`src/rtl/uart_tx_arbiter.sv`:
```
// Round-robin burst arbiter feeding one UART transmitter stream.
// Each grant covers one burst, optionally led by a port ID header word.
module uart_tx_arbiter #(
  parameter int                   NUM_PORTS   = 4,
  parameter int                   WORD_SIZE   = 8,
  parameter int                   MAX_BURST   = 16,
  parameter bit                   HEADER_EN   = 1'b1,
  parameter logic [WORD_SIZE-1:0] HEADER_BASE = 8'hF0
) (
  input  logic                           aclk,
  input  logic                           aresetn,
  input  logic [NUM_PORTS*WORD_SIZE-1:0] s_axis_tdata,
  input  logic [NUM_PORTS-1:0]           s_axis_tvalid,
  input  logic [NUM_PORTS-1:0]           s_axis_tlast,
  output logic [NUM_PORTS-1:0]           s_axis_tready,
  output logic [WORD_SIZE-1:0]           m_axis_tdata,
  output logic                           m_axis_tvalid,
  input  logic                           m_axis_tready,
  output logic                           m_axis_tlast,
  output logic [NUM_PORTS-1:0]           grant,
  output logic                           active
);

  localparam int PW = $clog2(NUM_PORTS);
  localparam int CW = $clog2(MAX_BURST + 1);
  localparam logic [CW-1:0] CNT_LAST = CW'(MAX_BURST - 1);
  localparam logic [PW-1:0] SEL_LAST = PW'(NUM_PORTS - 1);

  typedef enum logic [1:0] {
    IDLE,
    HEADER,
    DATA
  } state_e;

  state_e        state_q, state_d;
  logic [PW-1:0] sel_q, sel_d;
  logic [PW-1:0] ptr_q, ptr_d;
  logic [CW-1:0] cnt_q, cnt_d;

  logic          pick_vld;
  logic [PW-1:0] pick_idx;
  logic [PW:0]   scan;

  // First valid port starting from ptr, wrapping modulo NUM_PORTS.
  always_comb begin
    pick_vld = 1'b0;
    pick_idx = '0;
    scan     = '0;
    for (int i = 0; i < NUM_PORTS; i++) begin
      scan = {1'b0, ptr_q} + (PW+1)'(i);
      if (scan >= (PW+1)'(NUM_PORTS)) begin
        scan = scan - (PW+1)'(NUM_PORTS);
      end
      if (!pick_vld && s_axis_tvalid[scan[PW-1:0]]) begin
        pick_vld = 1'b1;
        pick_idx = scan[PW-1:0];
      end
    end
  end

  logic [WORD_SIZE-1:0] sel_data;
  logic [WORD_SIZE-1:0] hdr_word;

  assign sel_data = s_axis_tdata[sel_q*WORD_SIZE +: WORD_SIZE];
  assign hdr_word = HEADER_BASE | WORD_SIZE'(sel_q);

  always_comb begin
    state_d       = state_q;
    sel_d         = sel_q;
    ptr_d         = ptr_q;
    cnt_d         = cnt_q;
    m_axis_tdata  = '0;
    m_axis_tvalid = 1'b0;
    m_axis_tlast  = 1'b0;
    s_axis_tready = '0;
    unique case (state_q)
      IDLE: begin
        if (pick_vld) begin
          sel_d   = pick_idx;
          cnt_d   = '0;
          state_d = HEADER_EN ? HEADER : DATA;
        end
      end
      HEADER: begin
        m_axis_tvalid = 1'b1;
        m_axis_tdata  = hdr_word;
        if (m_axis_tready) begin
          state_d = DATA;
        end
      end
      DATA: begin
        m_axis_tdata         = sel_data;
        m_axis_tvalid        = s_axis_tvalid[sel_q];
        s_axis_tready[sel_q] = m_axis_tready;
        m_axis_tlast         = s_axis_tlast[sel_q]
                             | (cnt_q == CNT_LAST);
        if (m_axis_tvalid && m_axis_tready) begin
          cnt_d = cnt_q + CW'(1);
          if (m_axis_tlast) begin
            state_d = IDLE;
            ptr_d   = (sel_q == SEL_LAST) ? '0
                                          : sel_q + PW'(1);
          end
        end
      end
      default: state_d = IDLE;
    endcase
  end

  always_comb begin
    grant = '0;
    if (state_q != IDLE) begin
      grant[sel_q] = 1'b1;
    end
  end

  assign active = (state_q != IDLE);

  always_ff @(posedge aclk or negedge aresetn) begin
    if (!aresetn) begin
      state_q <= IDLE;
      sel_q   <= '0;
      ptr_q   <= '0;
      cnt_q   <= '0;
    end else begin
      state_q <= state_d;
      sel_q   <= sel_d;
      ptr_q   <= ptr_d;
      cnt_q   <= cnt_d;
    end
  end

endmodule

```
`config.mk`:
```
export PLATFORM = ihp-sg13g2
export DESIGN_NAME = uart_tx_arbiter
export DESIGN_NICKNAME = d
export VERILOG_FILES = /design/src/rtl/uart_tx_arbiter.sv
export SDC_FILE = /design/constraint.sdc
export NUM_CORES = 1
export LEC_CHECK = 0
export ABC_AREA = 1
export CAP_MARGIN = 20
export CORE_AREA = 20 20 83 86
export DETAILED_ROUTE_END_ITERATION = 12
export DIE_AREA = 0 0 103 106
export DONT_BUFFER_PORTS = 1
export PLACE_DENSITY = 0.7
export SETUP_SLACK_MARGIN = 0.02
export SLEW_MARGIN = 15
export SYNTH_ARGS = -nofsm -noshare
export SYNTH_HDL_FRONTEND = slang
export SYNTH_SLANG_ARGS = --single-unit
export TNS_END_PERCENT = 50
```
`constraint.sdc`:
```
create_clock -name aclk -period 0.9 [get_ports aclk]
set_input_delay 0.18 -clock aclk [delete_from_list [all_inputs] [get_ports aclk]]
set_output_delay 0.18 -clock aclk [all_outputs]
set_load 0.03 [all_outputs]
```
==> impl_metrics.ini, run 1 <==
[run_status]
outcome = complete, but fails checks
failing_checks = setup timing

[power_and_ir_drop]
netSwitchingPower_mw = 2.10
power.density_cell_area_mw_per_mm2 = 1430
power.share.sequential_pct = 22.7
power_internal_mw = 2.38
power.ir.vdd_worst_mv = 14.9
power.leakage_nw = 67.7
power.share.clock_pct = 4.0
netSwitchingFraction_pct = 46.8
comb_power_share_pct = 73.3

[timing]
rsz0062_at_grt = yes
timing.final.ws_setup_ps = -337
min_period_ps = 1240
max_slew.worst_pin.slew_ps = 395
min_period_over_period_pct = 137
max_freq_ghz = 0.809
final-setup-viol-count = 29
drv_slew = 0
fin_setup_tns_ps = -5810
max-slew-margin-rel_pct = 84.2
hold-worst-slack_ps = 101
finalHoldViolations = 0
clock_skew_ps = 7.83
pins_over_their_fanout_limit = 0

[floorplanning]
die_w_um = 103
tap-cell-count = 0
ioPinCount = 62
fp.dieArea_mm2 = 0.0109
starting_density_of_the_core_pct = 55.3
die_height_um = 106
row_count = 16
core_region_area_mm2 = 0.00377

[yosys]
yosys_warnings = 1
post_synth.cell_area_avg_um2 = 10.8
most_used_standard_cells_in_the_synthesized_netlist = 38 x sg13g2_nand2_1, 38 x sg13g2_nor2_1, 26 x sg13g2_inv_1
synth-seq-area-share_pct = 25.8
synth_top_cell_by_area = sg13g2_dfrbpq_1
syn-instance-count = 194
synth_area_leaders = sg13g2_dfrbpq_1 26%, sg13g2_nand2_1 13%, sg13g2_nor2_1 13%, sg13g2_a22oi_1 8.3%, sg13g2_inv_1 6.8%
ys_ff_latch = 11
synth_flop_cell = sg13g2_dfrbpq_1
synth_largest_type_area_fraction_pct = 25.8
mappedNetlistArea_mm2 = 0.00209
synth.lib_cells_used.distinct = 24
mappedNetlistNets = 237

[critical_path]
kind_of_end_point_of_the_critical_path = primary output
timing.critical_path.cells = inv_2 -> nor2_2 -> buf_8 -> buf_16 -> a22oi_1 -> a21oi_1 -> nand2b_2
critical_path.startpoint_type = register
critical_path_peak_fanout = 6
arrival_ps = 1060
timing.critical_path.slowest_stage_cell = sg13g2_dfrbpq_2
critical_path.max_stage_delay_ps = 250
rr_worst_depth = 11
critical_path_type = register to primary output
timing.critical_path.required_ps = 720

[cells_and_area]
antenna_diode_count = 0
nNetsFinal = 321
syn2layout_area_growth_pct = 49.9
post_route_cells_drive_above_1_share_pct = 39.4
finish.cell_count_without_fillers = 277

[place]
placed_cells = 255
port_buffers = 0
routabilityCongestion = 0.596
dp_hpwl_um = 5240

[grt]
pin_count_of_the_biggest_net_entering_global_routing = 12
grt_antenna_before_repair = 0
first_global_vias = 1512
grt_first_pass_wirelength_um = 9960
grt.overflow.total = 0
groute.usage.overall_pct = 8.21

[routing]
detail_route.first_pass.iterations = 4
drtIter0Drc = 121
average_vias_per_placed_instance = 5.95
remaining_drcs = 0
detail-route-antenna-nets = 0
dr_total_vias = 1649
routed_wl_um = 6890
wl_per_cell_um = 24.9

[clock_network]
tritoncts_num_sinks = 11
clkSlewWorstSetupHoldPaths_ps = 70
cts-root-buf = sg13g2_buf_2
max_buffers_root_to_sink = 2
cts_tree = built
cts_h_tree_depth = 1
cts-buffers-inserted = 3
clk-insertion-delay-late_ps = 170

[flow_run]
drv_cap = 0

[min_path]
hold_path_class = input port to asynchronous set/reset pin
[metrics by stage]
step / power, mW / util [%] / instance area (um2) / worst slack (ps)
after CTS: 4.16 / 79.6 / 3000 / -282
after global placement: 3.58 / 72.5 / 2740 / -114
after floorplan: 2.60 / - / 2130 / -125
after detailed placement: 3.69 / 72.5 / 2740 / -167
final: 4.48 / 82.9 / 3130 / -337
after global routing: 4.76 / 82.9 / 3130 / -387
[cells in the final DEF (no fill, tap or decap), drive strengths merged]
master and count:
a21o 3, a21oi 15, a22oi 16, and2 1, buf 85, dfrbpq 11, inv 32, nand2 47
nand2b 4, nand3 7, nand4 1, nor2 44, nor2b 1, nor3 1, o21ai 7, xnor2 1
xor2 1
[worst max-delay path: cells and delay by family, from the launching register on]
family / cells / cell delay (ps)
DFF: 1 / 250
buffers and inverters: 3 / 220
AOI/OAI and AO/OA: 2 / 180
and+or+nand+nor: 2 / 230
[state kept, by name, indices dropped and copies added, names as in the netlist]
register  cells
sel_q         2
cnt_q         5
state_q       2
ptr_q         2
[logic make-up after synthesis]
| logic type | after synthesis | synth area share [%] |
|---|---|---|
| AOI/OAI and AO/OA | 41 | 20.0 |
| xor gates and xnor gates | 2 | 1.39 |
| buffers and inverters | 34 | 11.9 |
| DFF | 11 | 25.8 |
| and+or+nand+nor | 106 | 40.9 |
[per-layer routing]
| metal | track usage, % | vias to the layer above | wire length, um |
|---|---|---|---|
| Metal1 | - | 794 | - |
| Metal2 | 22.9 | 757 | 3530 |
| Metal3 | 11.7 | 96 | 2770 |
| Metal4 | 0 | 2 | 584 |
| Metal5 | 0 | - | 0 |
[power by group through the flow]
stage	Sequential (mW)	Clock [mW]	Combinational, mW
3_3_place_gp	0.986	0	2.60
4_1_cts	1.01	0.179	2.97
3_5_place_dp	0.998	0	2.70
5_1_grt	1.03	0.196	3.54
6_report	1.02	0.178	3.28
2_1_floorplan	0.997	0	1.61
[worst paths after layout]
check | startpoint | end | slack [ps]
setup / recovery | sel_q[0] | m_axis_tdata[6] | -340
hold / removal | aresetn | cnt_q[1] | 100
setup reg to reg | ptr_q[0] | sel_q[1] | -230
hold reg to reg | cnt_q[3] | cnt_q[3] | 300
max in group asynchronous | aresetn | cnt_q[4] | 770
min in group aclk | m_axis_tready | state_q[0] | 110
[layout make-up]
| cell class | instances | area, um2 |
|---|---|---|
| clock inverter | 1 | 5.44 |
| timing repair buffer | 82 | 880 |
| clock buffer | 3 | 27.2 |
| multi-input combinational | 149 | 1460 |
| sequential | 11 | 548 |
| inverter | 31 | 207 |
| fill | 161 | 646 |
[timing repair]
action / CTS / global route
pin swaps: 29 / 18
hold buffers: 0 / 0
setup buffers: 14 / 5
resized for setup: 34 / 25
setup endpoints to repair: 29 / 30
Power figures use the tool's default switching activity.
==> run 2: changes to the inputs <==
--- a/config.mk
+++ b/config.mk
@@ -11,7 +11,9 @@
 export DETAILED_ROUTE_END_ITERATION = 12
 export DIE_AREA = 0 0 103 106
 export DONT_BUFFER_PORTS = 1
+export MAX_ROUTING_LAYER = Metal4
 export PLACE_DENSITY = 0.7
+export RECOVER_POWER = 100
 export SETUP_SLACK_MARGIN = 0.02
 export SLEW_MARGIN = 15
 export SYNTH_ARGS = -nofsm -noshare
==> run 2 against run 1 <==
  * The run still ends with setup timing unresolved
  * Global-route usage up 3.3 points
  * Non-clock buffer count stayed put
  * First-iteration DRC count down 22%
  * Clock skew grew 1.8 ps
  * Critical endpoint unchanged
==> impl_metrics.ini, run 2 (synthesized netlist as in run 1, its figures left out) <==
[run_status]
outcome = complete, but fails checks
failing_checks = setup timing

[routing]
routed_wl_um = 6900
average_vias_per_placed_instance = 5.91
detail_route.first_pass.iterations = 4
drtIter0Drc = 94
detail-route-antenna-nets = 0
dr_total_vias = 1637
remaining_drcs = 0
wl_per_cell_um = 24.9

[floorplanning]
tap-cell-count = 0
ioPinCount = 62
row_count = 16
fp.dieArea_mm2 = 0.0109
die_height_um = 106
core_region_area_mm2 = 0.00377
die_w_um = 103
starting_density_of_the_core_pct = 55.3

[grt]
pin_count_of_the_biggest_net_entering_global_routing = 12
grt.overflow.total = 0
grt_first_pass_wirelength_um = 9990
groute.usage.overall_pct = 11.5
first_global_vias = 1515
grt_antenna_before_repair = 0

[timing]
timing.final.ws_setup_ps = -325
hold-worst-slack_ps = 100
finalHoldViolations = 0
final-setup-viol-count = 29
max_freq_ghz = 0.816
min_period_over_period_pct = 136
clock_skew_ps = 9.60
min_period_ps = 1230
drv_slew = 0
pins_over_their_fanout_limit = 0
max_slew.worst_pin.slew_ps = 396
max-slew-margin-rel_pct = 84.2
rsz0062_at_grt = yes
fin_setup_tns_ps = -5780

[place]
place_worst_setup_slack_ps = -167
routabilityCongestion = 0.751
port_buffers = 0
dpl_cell_area_mm2 = 0.00274
dp_hpwl_um = 5240

[flow_run]
drv_cap = 0

[clock_network]
cts-buffers-inserted = 3
tritoncts_num_sinks = 11
cts_h_tree_depth = 1
max_buffers_root_to_sink = 2
cts_tree = built
postCtsHoldBufs = 0
cts-root-buf = sg13g2_buf_2
clkSlewWorstSetupHoldPaths_ps = 70
clk-insertion-delay-late_ps = 170

[cells_and_area]
antenna_diode_count = 0
nNetsFinal = 321
nFillCells = 162
largest_register_ffs = 5
most-common-layout-cells = 52 x sg13g2_buf_1, 27 x sg13g2_nand2_1, 24 x sg13g2_nor2_2, 20 x sg13g2_nand2_2, 20 x sg13g2_nor2_1
top_register = cnt_q
syn2layout_area_growth_pct = 49.8
finalInstanceArea_mm2 = 0.00313
post_route_cells_drive_above_1_share_pct = 39.0
layout.cells.most_common = sg13g2_buf_1

[critical_path]
reg2reg_to = sel_q[1]
critical_path_type = register to primary output
reg2reg_setup_slack_ps = -230
r2r-start = ptr_q[0]
rr_worst_depth = 11
timing.critical_path.required_ps = 720
kind_of_end_point_of_the_critical_path = primary output
critical_path.startpoint_type = register
startpoint = sel_q[0]
arrival_ps = 1050
critical_path_peak_fanout = 6

[power_and_ir_drop]
power.density_cell_area_mw_per_mm2 = 1430
report.power.total_mw = 4.46
power.ir.vdd_worst_mv = 14.7
power.leakage_nw = 67.6

[min_path]
hold_path_class = input port to asynchronous set/reset pin
## run 2: cell types whose count changed in the layout (fill, tap and decap cells not counted)
cell / previous run / this run
sg13g2_inv_1: 17 / 18
sg13g2_inv_2: 12 / 11
## run 2: routing by layer
layer	track usage [%]	wire length, um	vias up
Metal3	11.6	2760	95
Metal1	-	-	796
Metal2	22.9	3500	746
Metal4	0	632	0
Metal5	-	0	-
## run 2: through the flow
stage | std cells | utilization [%]
after floorplan | 194 | -
after global placement | 255 | 72.5
after detailed placement | 255 | 72.5
after CTS | 273 | 79.6
after global routing | 277 | 82.8
final | 277 | 82.8
## run 2: layout make-up
| type | count | area (um2) | share of cell area [%] |
|---|---|---|---|
| clock buffer | 3 | 27.2 | 0.871 |
| clock inverter | 1 | 5.44 | 0.174 |
| timing repair buffer | 82 | 880 | 28.1 |
| multi-input combinational | 149 | 1460 | 46.7 |
| inverter | 31 | 205 | 6.56 |
| sequential | 11 | 548 | 17.5 |
## run 2: timing repair
item,CTS,global route
resized for setup,34,24
gates cloned,0,0
pin swaps,29,18
setup buffers,14,5
setup endpoints to repair,29,30
## run 2: critical path, stage by stage (launching register included)
cell	delay [ps]
sg13g2_dfrbpq_2	250
sg13g2_inv_2	50
sg13g2_nor2_2	80
sg13g2_buf_8	100
sg13g2_buf_16	70
sg13g2_a22oi_1	70
sg13g2_a21oi_1	100
sg13g2_nand2b_2	150
## run 2: worst max-delay path by stage
stage,endpoint,slack [ps],depth (start not counted)
detailed placement,cnt_q[3],-170,9
floorplan,m_axis_tvalid,-130,8
global route,m_axis_tvalid,-390,9
CTS,m_axis_tdata[7],-280,7
finish,m_axis_tdata[6],-330,7
global placement,cnt_q[3],-110,9
## run 2: power breakdown
group	switching, mW	internal [mW]	total [mW]
registers	0.121	0.898	1.02
clock network	0.108	0.0702	0.178
logic	1.85	1.41	3.26
total	2.08	2.38	4.46
==> run 3: changes to the inputs <==
--- a/config.mk
+++ b/config.mk
@@ -8,6 +8,7 @@
 export ABC_AREA = 1
 export CAP_MARGIN = 20
 export CORE_AREA = 20 20 83 86
+export CTS_BUF_LIST = sg13g2_buf_16
 export DETAILED_ROUTE_END_ITERATION = 12
 export DIE_AREA = 0 0 103 106
 export DONT_BUFFER_PORTS = 1
==> run 3 against run 2 <==
  * The flow still finishes with violations (setup timing)
  * Worst hold slack better by 53 ps
  * Flip-flop and latch count stayed put
  * Core utilization rose by 5.8 points
  * Design area is 7.0% higher
  * Die area unchanged
  * Critical endpoint is now m_axis_tdata[0]
==> impl_metrics.ini, run 3 (synthesized netlist as in run 1, its figures left out) <==
[grt]
grt.overflow.total = 0
grt_antenna_before_repair = 0
first_global_vias = 1708
groute.usage.overall_pct = 14.3
pin_count_of_the_biggest_net_entering_global_routing = 12
grt_first_pass_wirelength_um = 12100

[routing]
remaining_drcs = 0
detail_route.wirelength.metal2_um = 3860
dr_total_vias = 1931
detail-route-antenna-nets = 0
route.metal3.wl_um = 3580
routed_wl_um = 9000
wl_per_cell_um = 32.3
drtIter0Drc = 182
routed-wl-metal4_um = 1560
detail_route.first_pass.iterations = 4
average_vias_per_placed_instance = 6.92

[floorplanning]
die_w_um = 103
fp.dieArea_mm2 = 0.0109
ioPinCount = 62
row_count = 16
starting_density_of_the_core_pct = 55.3
die_height_um = 106
core_region_area_mm2 = 0.00377
tap-cell-count = 0

[critical_path]
arrival_ps = 1020
critical_path_type = register to primary output
critical_path.startpoint_type = register
kind_of_end_point_of_the_critical_path = primary output
timing.critical_path.required_ps = 720
rr_worst_depth = 12
critical_path_peak_fanout = 5

[clock_network]
cts-root-buf = sg13g2_buf_16
postCtsHoldBufs = 0
cts-buffers-inserted = 3
cts_h_tree_depth = 1
clk-insertion-delay-late_ps = 120
tritoncts_num_sinks = 11
max_buffers_root_to_sink = 2
cts_tree = built
clkSlewWorstSetupHoldPaths_ps = 20

[min_path]
hold_path_class = input port to asynchronous set/reset pin

[cells_and_area]
antenna_diode_count = 0
top_register = cnt_q
post_route_cells_drive_above_1_share_pct = 45.2
layout.cells.most_common = sg13g2_buf_1
final_util_pct = 88.7
syn2layout_area_growth_pct = 60.3
nNetsFinal = 323
largest_register_ffs = 5
most-common-layout-cells = 51 x sg13g2_buf_1, 32 x sg13g2_nor2_2, 25 x sg13g2_nand2_2, 22 x sg13g2_nand2_1
finish.cell_count_without_fillers = 279

[power_and_ir_drop]
power.ir.vdd_worst_mv = 15.7
power.density_cell_area_mw_per_mm2 = 1630
power.leakage_nw = 68.9
report.power.total_mw = 5.44

[place]
place_worst_setup_slack_ps = -167
port_buffers = 0
placed_cells = 255
dp_hpwl_um = 5240
routabilityCongestion = 0.751

[timing]
min_period_over_period_pct = 133
max-slew-margin-rel_pct = 84.6
drv_slew = 0
fin_setup_tns_ps = -6220
max_slew.worst_pin.slew_ps = 387
max_freq_ghz = 0.833
min_period_ps = 1200
rsz0062_at_grt = yes
finalHoldViolations = 0
clock_skew_ps = 3.75
final-setup-viol-count = 29
pins_over_their_fanout_limit = 0
timing.final.ws_setup_ps = -300

[flow_run]
drv_cap = 0

[run_status]
outcome = complete, but fails checks
failing_checks = setup timing
[run 3: area by class of cell]
cell class	instances	area [um2]
clock buffer	3	136
inverter	31	216
sequential	11	546
timing repair buffer	84	929
multi-input combinational	149	1510
clock inverter	1	5.44
fill	108	428
[run 3: repair_timing]
action / in CTS / in global routing
setup buffers: 17 / 6
pin swaps: 31 / 31
setup endpoints to repair: 29 / 30
resized for setup: 44 / 36
[run 3: report_power, final]
| group | switching, mW | total, mW | internal [mW] |
|---|---|---|---|
| logic | 2.18 | 3.73 | 1.55 |
| clock network | 0.169 | 0.657 | 0.489 |
| registers | 0.148 | 1.05 | 0.905 |
[run 3: path summary, 6_finish.rpt]
path | start | endpoint | slack (ps)
worst max-delay path | sel_q[0] | m_axis_tdata[0] | -300
worst min-delay path | aresetn | sel_q[1] | 150
worst max register to register | ptr_q[0] | sel_q[1] | -300
worst min register to register | cnt_q[3] | cnt_q[3] | 280
max in group asynchronous | aresetn | state_q[1] | 720
min in group aclk | m_axis_tready | state_q[0] | 180
[run 3: critical path: stages, from the launching register on]
cell and delay, ps:
sg13g2_dfrbpq_2 220, sg13g2_inv_2 60, sg13g2_nor2_2 110, sg13g2_buf_8 120
sg13g2_a22oi_1 70, sg13g2_a21o_1 130, sg13g2_o21ai_1 60, sg13g2_buf_8 120
[run 3: layer usage]
layer   global-route usage, %  share of wire [%]  up-vias
Metal1                      -                  -      798
Metal2                   27.3                 43      900
Metal3                   13.8                 40      233
Metal4                   1.89                 17        0
Metal5                      -                  0        -
[run 3: per-stage QoR]
stage / cell area [um2] / hold WS (ps)
2_1_floorplan: 2130 / 262
3_3_place_gp: 2740 / 271
3_5_place_dp: 2740 / 281
4_1_cts: 3190 / 153
5_1_grt: 3350 / 151
6_report: 3350 / 154
